`config.mk`:
```
export PLATFORM = ihp-sg13g2
export DESIGN_NAME = seg7_monitor_flat
export DESIGN_NICKNAME = d
export VERILOG_FILES = /design/src/rtl/seg7_pkg.sv /design/src/rtl/seg7_if.sv /design/src/rtl/seg7_filter.sv /design/src/rtl/seg7_monitor.sv /design/src/flat_wrapper.sv
export SDC_FILE = /design/constraint.sdc
export NUM_CORES = 1
export LEC_CHECK = 0
export BUFFER_PORTS_ARGS = -buffer_cell sg13g2_buf_2
export CAP_MARGIN = 20
export CORE_MARGIN = 30
export CORE_UTILIZATION = 56
export CTS_BUF_LIST = sg13g2_buf_16
export CTS_CLUSTER_SIZE = 4
export DETAILED_ROUTE_END_ITERATION = 10
export GPL_ROUTABILITY_DRIVEN = 0
export PLACE_DENSITY = 0.85
export RECOVER_POWER = 25
export SETUP_SLACK_MARGIN = 0.3
export SKIP_LAST_GASP = 1
export SLEW_MARGIN = 20
export SYNTH_ARGS = -nofsm -noshare
export SYNTH_HDL_FRONTEND = slang
export SYNTH_SLANG_ARGS = --single-unit
```
`constraint.sdc`:
```
create_clock -name clk -period 2.1 [get_ports clk]
set_input_delay 0.42 -clock clk [delete_from_list [all_inputs] [get_ports clk]]
set_output_delay 0.42 -clock clk [all_outputs]
set_load 0.01 [all_outputs]
```
`src/rtl/seg7_pkg.sv`:
```
// Shared types and helpers for the seven-segment receive monitor.
// Segment bus order is {g,f,e,d,c,b,a}, active high.
package seg7_pkg;

  localparam logic [6:0] SEG_BLANK = 7'h00;
  localparam logic [6:0] SEG_0 = 7'h3F;
  localparam logic [6:0] SEG_1 = 7'h06;
  localparam logic [6:0] SEG_2 = 7'h5B;
  localparam logic [6:0] SEG_3 = 7'h4F;
  localparam logic [6:0] SEG_4 = 7'h66;
  localparam logic [6:0] SEG_5 = 7'h6D;
  localparam logic [6:0] SEG_6 = 7'h7D;
  localparam logic [6:0] SEG_7 = 7'h07;
  localparam logic [6:0] SEG_8 = 7'h7F;
  localparam logic [6:0] SEG_9 = 7'h6F;

  typedef enum logic [1:0] {
    IDLE,
    FIRST,
    TRACK
  } state_t;

  typedef struct packed {
    logic       legal;
    logic [3:0] digit;
  } seg_dec_t;

  // Blank is reported as not legal; callers filter it separately.
  function automatic seg_dec_t seg_to_digit(
    input logic [6:0] seg
  );
    seg_dec_t r;
    r.legal = 1'b1;
    r.digit = 4'd0;
    case (seg)
      SEG_0: r.digit = 4'd0;
      SEG_1: r.digit = 4'd1;
      SEG_2: r.digit = 4'd2;
      SEG_3: r.digit = 4'd3;
      SEG_4: r.digit = 4'd4;
      SEG_5: r.digit = 4'd5;
      SEG_6: r.digit = 4'd6;
      SEG_7: r.digit = 4'd7;
      SEG_8: r.digit = 4'd8;
      SEG_9: r.digit = 4'd9;
      default: r.legal = 1'b0;
    endcase
    return r;
  endfunction

  function automatic logic [3:0] next_digit(
    input logic [3:0] last,
    input logic       down
  );
    if (down)
      return (last == 4'd0) ? 4'd9 : last - 4'd1;
    return (last == 4'd9) ? 4'd0 : last + 4'd1;
  endfunction

endpackage

```
`src/rtl/seg7_if.sv`:
```
// Segment bus in, decoded digit / period / error status out.
// master = segment source and status consumer, slave = monitor.
interface seg7_if #(
  parameter int PERIOD_W = 24
);

  logic [6:0]          seg_in;
  logic                count_down;
  logic [3:0]          digit_out;
  logic                digit_valid;
  logic [PERIOD_W-1:0] period_out;
  logic                period_valid;
  logic                pattern_error;
  logic                seq_error;
  logic [7:0]          err_count;
  logic                locked;

  modport master (
    output seg_in,
    output count_down,
    input  digit_out,
    input  digit_valid,
    input  period_out,
    input  period_valid,
    input  pattern_error,
    input  seq_error,
    input  err_count,
    input  locked
  );

  modport slave (
    input  seg_in,
    input  count_down,
    output digit_out,
    output digit_valid,
    output period_out,
    output period_valid,
    output pattern_error,
    output seq_error,
    output err_count,
    output locked
  );

endinterface

```
`src/rtl/seg7_filter.sv`:
```
// Two-flop synchronizer plus stability filter on the segment bus.
// Emits a single accept pulse once a pattern has been stable long enough.
module seg7_filter #(
  parameter int STABLE_CYCLES = 4
) (
  input  logic       clk,
  input  logic       reset,
  input  logic [6:0] seg_in,
  output logic       accept,
  output logic [6:0] pattern
);

  localparam int CW = $clog2(STABLE_CYCLES + 1);
  localparam logic [CW-1:0] STAB_MAX = CW'(STABLE_CYCLES);

  logic [6:0]    s1;
  logic [6:0]    s2;
  logic [CW-1:0] stab_cnt;
  logic          taken;

  always_ff @(posedge clk) begin
    if (reset) begin
      s1       <= '0;
      s2       <= '0;
      pattern  <= '0;
      stab_cnt <= '0;
      taken    <= 1'b0;
      accept   <= 1'b0;
    end else begin
      s1     <= seg_in;
      s2     <= s1;
      accept <= 1'b0;
      if (s2 != pattern) begin
        pattern  <= s2;
        stab_cnt <= '0;
        taken    <= 1'b0;
      end else if (stab_cnt != STAB_MAX) begin
        stab_cnt <= stab_cnt + 1'b1;
      end else if (!taken) begin
        accept <= 1'b1;
        taken  <= 1'b1;
      end
    end
  end

endmodule

```
`src/rtl/seg7_monitor.sv`:
```
// Decodes filtered segment patterns, checks digit sequencing,
// measures digit period and tracks lock/error status.
module seg7_monitor
  import seg7_pkg::*;
#(
  parameter int STABLE_CYCLES = 4,
  parameter int PERIOD_W      = 24,
  parameter int LOCK_COUNT    = 3
) (
  input logic   clk,
  input logic   reset,
  seg7_if.slave bus
);

  localparam int SW = $clog2(LOCK_COUNT + 1);
  localparam logic [SW-1:0] LOCK_MAX = SW'(LOCK_COUNT);

  logic                accept;
  logic [6:0]          pattern;

  state_t              state;
  logic [6:0]          last_pat;
  logic [3:0]          digit_q;
  logic                digit_valid_q;
  logic [PERIOD_W-1:0] per_cnt;
  logic [PERIOD_W-1:0] period_q;
  logic                period_valid_q;
  logic                pattern_error_q;
  logic                seq_error_q;
  logic [7:0]          err_count_q;
  logic [SW-1:0]       streak;
  logic                locked_q;

  seg_dec_t            dec;
  logic                dig_ev;
  logic                pat_ev;
  logic                hit;
  logic                err_ev;
  logic [3:0]          succ;
  logic [SW-1:0]       streak_nx;

  seg7_filter #(
    .STABLE_CYCLES(STABLE_CYCLES)
  ) u_filter (
    .clk    (clk),
    .reset  (reset),
    .seg_in (bus.seg_in),
    .accept (accept),
    .pattern(pattern)
  );

  always_comb begin
    dec    = seg_to_digit(pattern);
    pat_ev = accept && !dec.legal && (pattern != SEG_BLANK);
    // Re-accepting the last digit (e.g. after a glitch) is silent.
    dig_ev = accept && dec.legal && (pattern != last_pat);
    succ   = next_digit(digit_q, bus.count_down);
    hit    = (dec.digit == succ);
    err_ev = pat_ev || (dig_ev && (state != IDLE) && !hit);
    if (state == FIRST)
      streak_nx = SW'(1);
    else if (streak == LOCK_MAX)
      streak_nx = streak;
    else
      streak_nx = streak + 1'b1;
  end

  always_ff @(posedge clk) begin
    if (reset) begin
      state           <= IDLE;
      last_pat        <= '0;
      digit_q         <= '0;
      digit_valid_q   <= 1'b0;
      per_cnt         <= '0;
      period_q        <= '0;
      period_valid_q  <= 1'b0;
      pattern_error_q <= 1'b0;
      seq_error_q     <= 1'b0;
      err_count_q     <= '0;
      streak          <= '0;
      locked_q        <= 1'b0;
    end else begin
      digit_valid_q   <= 1'b0;
      period_valid_q  <= 1'b0;
      pattern_error_q <= pat_ev;
      seq_error_q     <= 1'b0;
      if (per_cnt != '1)
        per_cnt <= per_cnt + 1'b1;
      if (err_ev && err_count_q != 8'hFF)
        err_count_q <= err_count_q + 8'd1;
      if (dig_ev) begin
        last_pat      <= pattern;
        digit_q       <= dec.digit;
        digit_valid_q <= 1'b1;
        per_cnt       <= PERIOD_W'(1);
        unique case (state)
          IDLE: begin
            state <= FIRST;
          end
          FIRST, TRACK: begin
            state          <= TRACK;
            period_valid_q <= 1'b1;
            period_q       <= per_cnt;
            if (hit) begin
              streak   <= streak_nx;
              locked_q <= (streak_nx == LOCK_MAX);
            end else begin
              seq_error_q <= 1'b1;
              streak      <= '0;
              locked_q    <= 1'b0;
            end
          end
          default: state <= IDLE;
        endcase
      end
    end
  end

  assign bus.digit_out     = digit_q;
  assign bus.digit_valid   = digit_valid_q;
  assign bus.period_out    = period_q;
  assign bus.period_valid  = period_valid_q;
  assign bus.pattern_error = pattern_error_q;
  assign bus.seq_error     = seq_error_q;
  assign bus.err_count     = err_count_q;
  assign bus.locked        = locked_q;

endmodule
```
`src/flat_wrapper.sv`:
```
// flat-port wrapper written by rule: the top's interface ports become plain ports
module seg7_monitor_flat import seg7_pkg::*;
#(
  parameter int STABLE_CYCLES = 4,
  parameter int PERIOD_W      = 24,
  parameter int LOCK_COUNT    = 3
)
  (clk, reset, bus_seg_in, bus_count_down, bus_digit_out, bus_digit_valid, bus_period_out, bus_period_valid, bus_pattern_error, bus_seq_error, bus_err_count, bus_locked);
  seg7_if #(.PERIOD_W(PERIOD_W)) bus_i ();
  input logic clk;
  input logic reset;
  input wire logic [$bits(bus_i.seg_in)-1:0] bus_seg_in;
  input wire logic [$bits(bus_i.count_down)-1:0] bus_count_down;
  output wire logic [$bits(bus_i.digit_out)-1:0] bus_digit_out;
  output wire logic [$bits(bus_i.digit_valid)-1:0] bus_digit_valid;
  output wire logic [$bits(bus_i.period_out)-1:0] bus_period_out;
  output wire logic [$bits(bus_i.period_valid)-1:0] bus_period_valid;
  output wire logic [$bits(bus_i.pattern_error)-1:0] bus_pattern_error;
  output wire logic [$bits(bus_i.seq_error)-1:0] bus_seq_error;
  output wire logic [$bits(bus_i.err_count)-1:0] bus_err_count;
  output wire logic [$bits(bus_i.locked)-1:0] bus_locked;
  assign bus_i.seg_in = bus_seg_in;
  assign bus_i.count_down = bus_count_down;
  assign bus_digit_out = bus_i.digit_out;
  assign bus_digit_valid = bus_i.digit_valid;
  assign bus_period_out = bus_i.period_out;
  assign bus_period_valid = bus_i.period_valid;
  assign bus_pattern_error = bus_i.pattern_error;
  assign bus_seq_error = bus_i.seq_error;
  assign bus_err_count = bus_i.err_count;
  assign bus_locked = bus_i.locked;
  seg7_monitor #(.STABLE_CYCLES(STABLE_CYCLES), .PERIOD_W(PERIOD_W), .LOCK_COUNT(LOCK_COUNT)) u_core (.clk(clk), .reset(reset), .bus(bus_i));
endmodule
```
Word-level counts from Yosys, hierarchy flattened
Cells that the tools add are included.

storage, ports and cells
  register bits = 102
  input bits = 10
  output and inout port bits = 41

cells by class
  $add $sub $neg = 6
  equality and inequality tests = 21
  muxes and demuxes = 18
  bitwise operators = 2
  reduce and logical (&&, ||, !) cells = 23

operators by type and width
  cell                                           number
  == test 7 bit, second input constant           7
  case mux 4 bit (9 select lines)                1
  adder 24 x 1 -> 24 bit, second input constant  1
  inequality test 24 bit, second input constant  1
  two-way mux 4 bit                              4
  == test 7 x 3 -> 1 bit, second input constant  2
  inequality test 7 bit                          2
  OR reduction 10 bit                            1
  two-way mux 1 bit                              9
  adder 8 x 1 -> 8 bit, second input constant    1
  inequality test 8 bit, second input constant   1
  OR reduction 2 bit                             4
  == test 7 x 6 -> 1 bit, second input constant  1
  logical AND 1 bit                              7
  nonzero test 7 bit                             1
  == test 2 bit, second input constant           3
  two-way mux 2 bit                              3
  OR reduction 3 bit                             2
  adder 4 x 1 -> 4 bit, second input constant    1
  == test 4 bit                                  1
  == test 4 bit, second input constant           1
  logical NOT 4 bit                              1
  case mux 2 bit (2 select lines)                1
  nonzero test 2 bit                             2
  10 further kinds                               12

Logic depth before layout (Yosys ltp)
  depth after elaboration = 9
  mapped depth = 12
  mapped depth without buffers = 8

Cells and area by module
From an unflattened synthesis, not the netlist that was laid out.

second synthesis, totals
  cells, all modules = 533
  area total of the unflattened synthesis = 9364.1 um^2

modules (own cells, without submodules)
  module        times used  cells each  area each (um^2)
  seg7_monitor  1           460         7616.8
  seg7_filter   1           73          1747.3

Least setup slack after synthesis
No wires, ideal clock.

  kind = input port to flip-flop
  from = input bus_count_down
  to = register u_core.err_count_q[6] (netlist: u_core.bus.err_count[6])
  arrival time = 1.546 ns
  data required time = 1.962 ns
  setup slack = 0.416 ns
  stages on the path = 9
  buffers on the path = 1
  path through = nor2_1 > mux2_1 > a221oi_1 > mux2_1 > o21ai_1 > a21o_1 > buf_4 > nand3_1 > a221oi_1

between the ends
  longest elaborated chain between the ends = 7

RTL lines
  element               RTL line            RTL
  from (decl)           flat_wrapper.sv:13  input wire logic [$bits(bus_i.count_down)-1:0] bus_count_down;
  two-way mux 1 bit     seg7_pkg.sv:55      if (down)
  two-way mux 4 bit     seg7_pkg.sv:57      return (last == 4'd9) ? 4'd0 : last + 4'd1;
  == test 4 bit         seg7_monitor.sv:58  hit = (dec.digit == succ);
  logical NOT 1 bit     seg7_monitor.sv:59  err_ev = pat_ev || (dig_ev && (state != IDLE) && !hit);
  logical AND 1 bit     seg7_monitor.sv:59
  logical OR 1 bit      seg7_monitor.sv:59
  logical AND 1 bit     seg7_monitor.sv:89  if (err_ev && err_count_q != 8'hFF)
  to (signal assigned)  seg7_monitor.sv:90  err_count_q <= err_count_q + 8'd1;
  to (decl)             seg7_monitor.sv:30  logic [7:0] err_count_q;

Every way passes these cells.
A chain may end at the register's enable or synchronous reset.

Worst setup path after layout
  from = register u_core.u_filter.pattern[5]
  to = register u_core.locked_q (netlist: u_core.bus.locked)

between the ends
  longest elaborated chain between the ends = 6
  elaborated cells between the ends (all ways) = 19

RTL lines
  element                                               RTL line             RTL
  from (decl)                                           seg7_filter.sv:10    output logic [6:0] pattern
  from (signal assigned)                                seg7_filter.sv:25    pattern <= '0;
  from (signal assigned)                                seg7_filter.sv:34    pattern <= s2;
  == test 7 x 6 -> 1 bit, or another cell as far along  seg7_pkg.sv:35       case (seg)
  OR reduction 10 bit (no line)                         n/a
  two-way mux 1 bit                                     seg7_pkg.sv:35
  logical AND 1 bit (2 in a row)                        seg7_monitor.sv:56   dig_ev = accept && dec.legal && (pattern != last_pat);
  AND reduction 2 bit (no line)                         n/a
  to (signal assigned)                                  seg7_monitor.sv:106  locked_q <= (streak_nx == LOCK_MAX);
  to (decl)                                             seg7_monitor.sv:32   logic locked_q;

Parallel ways exist; a longest one is shown, timed or not.

==> impl_metrics.py <==
metrics = {
    "timing": {
        "tightest_slew_ns": 0.367,
        "rsz0062_at_grt": "false",
        "finalMaxSlewViolations": 0,
        "tns_ns": 0,
        "fin_crit_sh_pct": 82.0,
        "timing.clock.skew_ns": 0.00699,
        "holdWs_ns": 0.253,
        "fmax_mhz": 581,
        "fin_crit_ns": 1.72,
        "setup_ws_ns": 0.378,
        "setup_viol": 0,
        "drv_fanout": 1,
        "slew_headroom_pct": 85.4,
        "hold_viol": 0,
    },
    "clocking": {
        "cts.sinks": 102,
        "tritoncts": "done",
        "cts.path.max_buffers": 2,
        "cts_buffers": 17,
        "clk_latency_ns": 0.22,
        "cts-htree-levels": 4,
        "hold_buffers": 0,
        "clk_pin_slew_ns": 0.03,
        "clockRootBuffer": "buf_16",
    },
    "worst_setup_path": {
        "cp_data_arrival_time_ns": 1.81,
        "start_kind": "flip-flop",
        "cp.required_ns": 2.19,
        "end_kind": "flip-flop",
        "crit_fanout": 8,
        "crit_type": "reg -> reg",
    },
    "synthesis": {
        "synth_comb_area_leader": "simple AND/OR/NAND/NOR gates",
        "synth_xor_area_share_pct": 6.24,
        "synthMuxAreaShare_pct": 1.90,
        "syn_area_mm2": 0.00954,
        "ys_ff_latch": 102,
        "netlist_top_cells_count": "dfrbpq_1, nand2_1, nor2_1",
        "synth-compound-area-share_pct": 8.73,
        "synth_warnings": 1,
        "synth_simple_gate_area_share_pct": 24.2,
        "synth_cells": 536,
        "synth_top_area_share_pct": 52.4,
        "yosysUniqueCellTypes": 38,
        "yosysSeqAreaShare_pct": 52.4,
        "yosys.area.top_type": "dfrbpq_1",
        "yosysMostFrequentCell": "dfrbpq_1",
        "syn_area_per_cell_um2": 17.8,
        "synthFlopType": "dfrbpq_1",
        "synth_area_leaders": "dfrbpq_1, nand2_1, a21oi_2, nor2_1, xor2_1",
    },
    "placed_design": {
        "placed_area_mm2": 0.0104,
        "hpwl_mm": 11.7,
        "numPortBuffers": 50,
        "place_ws_ns": 0.109,
    },
    "drt": {
        "viasPerCell": 5.41,
        "dr_total_vias": 3901,
        "initialDrtViolationCount": 213,
        "routed_wl_mm": 15.5,
        "highest_layer": "Metal5",
        "firstDrtPassIters": 4,
        "dr_wl_metal4_um": 273,
        "wl_per_cell_um": 21.4,
        "drc_errors": 0,
        "wl_metal2_mm": 8.97,
        "drtAntennaViolNets": 0,
        "wl_metal3_mm": 6.19,
    },
    "global_routing": {
        "grt_pass1_vias": 3962,
        "grtUsageTotal_pct": 5.81,
        "antenna_found_initial": 0,
        "grt_first_pass_wirelength_mm": 24.8,
        "grt_max_degree": 17,
        "grt_overflow": 0,
    },
    "floorplanning": {
        "tap_cells": 0,
        "fp.dieW_um": 190,
        "io_pins": 51,
        "initial_core_util_pct": 57.0,
        "core_region_area_mm2": 0.0167,
        "std_cell_rows": 34,
        "die_h_um": 190,
        "die_area_mm2": 0.0363,
    },
    "finish": {
        "drive_gt1_share_pct": 17.2,
        "fillers": 794,
        "multi_input_area_mm2": 0.00394,
        "nNetsFinal": 723,
        "seq_area_mm2": 0.00500,
        "n_antenna_cell": 0,
        "syn2layout_area_growth_pct": 19.7,
        "postLayoutCellArea_mm2": 0.0114,
    },
    "pwr": {
        "p_per_area_mw_per_mm2": 395,
        "vdd_drop_max_uv": 4520,
        "p_leak_nw": 396,
    },
    "outcome": {
        "status": "finished, violations left",
        "violations": "max-fanout violations",
    },
    "run": {
        "drv.max_cap_violation_count": 0,
    },
    "worst_hold_path": {
        "hp-class": "reg -> reg",
    },
}
==> routing by layer <==
| metal | global-route usage [%] | vias to the layer above |
|---|---|---|
| Metal4 | 0.0490 | 2 |
| Metal3 | 8.35 | 69 |
| Metal1 | - | 2103 |
| Metal5 | 0 | - |
| Metal2 | 15.7 | 1727 |
==> where the power goes <==
group | internal (mW) | switching, mW
registers | 2.66 | 0.0114
clock network | 1.18 | 0.559
logic | 0.0352 | 0.0648
==> critical path, cell delays in order (launching register included) <==
cell,delay [ns]
dfrbpq_1,0.22
buf_2,0.12
or2_1,0.14
o21ai_1,0.20
nand2_1,0.14
xor2_1,0.12
or3_1,0.16
a21o_1,0.19
or4_1,0.23
a21oi_2,0.07
==> metrics by stage <==
step | std cells | util (%) | power, mW
2_1_floorplan | 637 | - | 2.77
3_3_place_gp | 681 | 62.5 | 2.78
3_5_place_dp | 681 | 62.5 | 2.78
4_1_cts | 713 | 67.8 | 4.53
5_1_grt | 721 | 68.3 | 4.62
6_report | 721 | 68.3 | 4.51
==> final cells by class <==
class	count	share of cell area, %
Timing Repair Buffer	98	7.55
Clock inverter	10	0.477
Sequential cell	102	43.8
Tie cell	102	6.48
Multi-Input combinational cell	382	34.5
Inverter	10	0.477
Clock buffer	17	6.75
==> cell usage in the layout, fill, tap and decap left out, drive strengths merged <==
master	Yosys	layout
or2	6	6
a21o	5	5
inv	10	20
dfrbpq	102	102
buf	41	115
nor2b	34	34
and4	2	2
a221oi	5	5
and2	5	5
nand3b	2	2
nand2	89	89
o21ai	5	5
or4	3	3
xor2	23	23
nand4	6	6
a22oi	1	1
or3	3	3
and3	6	6
xnor2	18	18
nand2b	7	7
mux2	10	10
nor2	55	55
nand3	18	18
a21oi	55	55
nor4	6	6
tiehi	1	102
nor3	18	18
==> sequential cells by signal, indices dropped and copies added, names as in the netlist, 2 cells and up <==
signal,count
u_core.bus.err_count,8
u_core.u_filter.s1,7
u_core.u_filter.pattern,7
u_core.u_filter.s2,7
u_core.per_cnt,24
u_core.bus.period_out,24
u_core.bus.digit_out,4
u_core.last_pat,7
u_core.u_filter.stab_cnt,3
u_core.state,2
u_core.streak,2
==> what timing repair did <==
item / in CTS / in global routing
setup endpoints to repair: 36 / 57
pin swaps: 2 / 5
resized for setup: 1 / 11
setup buffers: 5 / 8
==> cells by family (layout without fill, tap and decap cells) <==
family | Yosys count | after routing
other | 1 | 102
multiplexers | 10 | 10
flip-flops | 102 | 102
AND/OR/NAND/NOR | 260 | 260
buffers and inverters | 51 | 135
XOR/XNOR | 41 | 41
AO/OA/AOI/OAI | 71 | 71
==> worst paths after layout <==
path                                    from                endpoint  slack, ns  depth (start not counted)
setup reg to reg  u_core.u_filter.pattern[5]       u_core.bus.locked       0.38                          9
hold reg to reg        u_core.u_filter.taken  u_core.u_filter.accept       0.25                          1
setup / recovery  u_core.u_filter.pattern[5]       u_core.bus.locked       0.38                          9
hold / removal         u_core.u_filter.taken  u_core.u_filter.accept       0.25                          1
No activity file was read; power rests on OpenSTA's default activity.
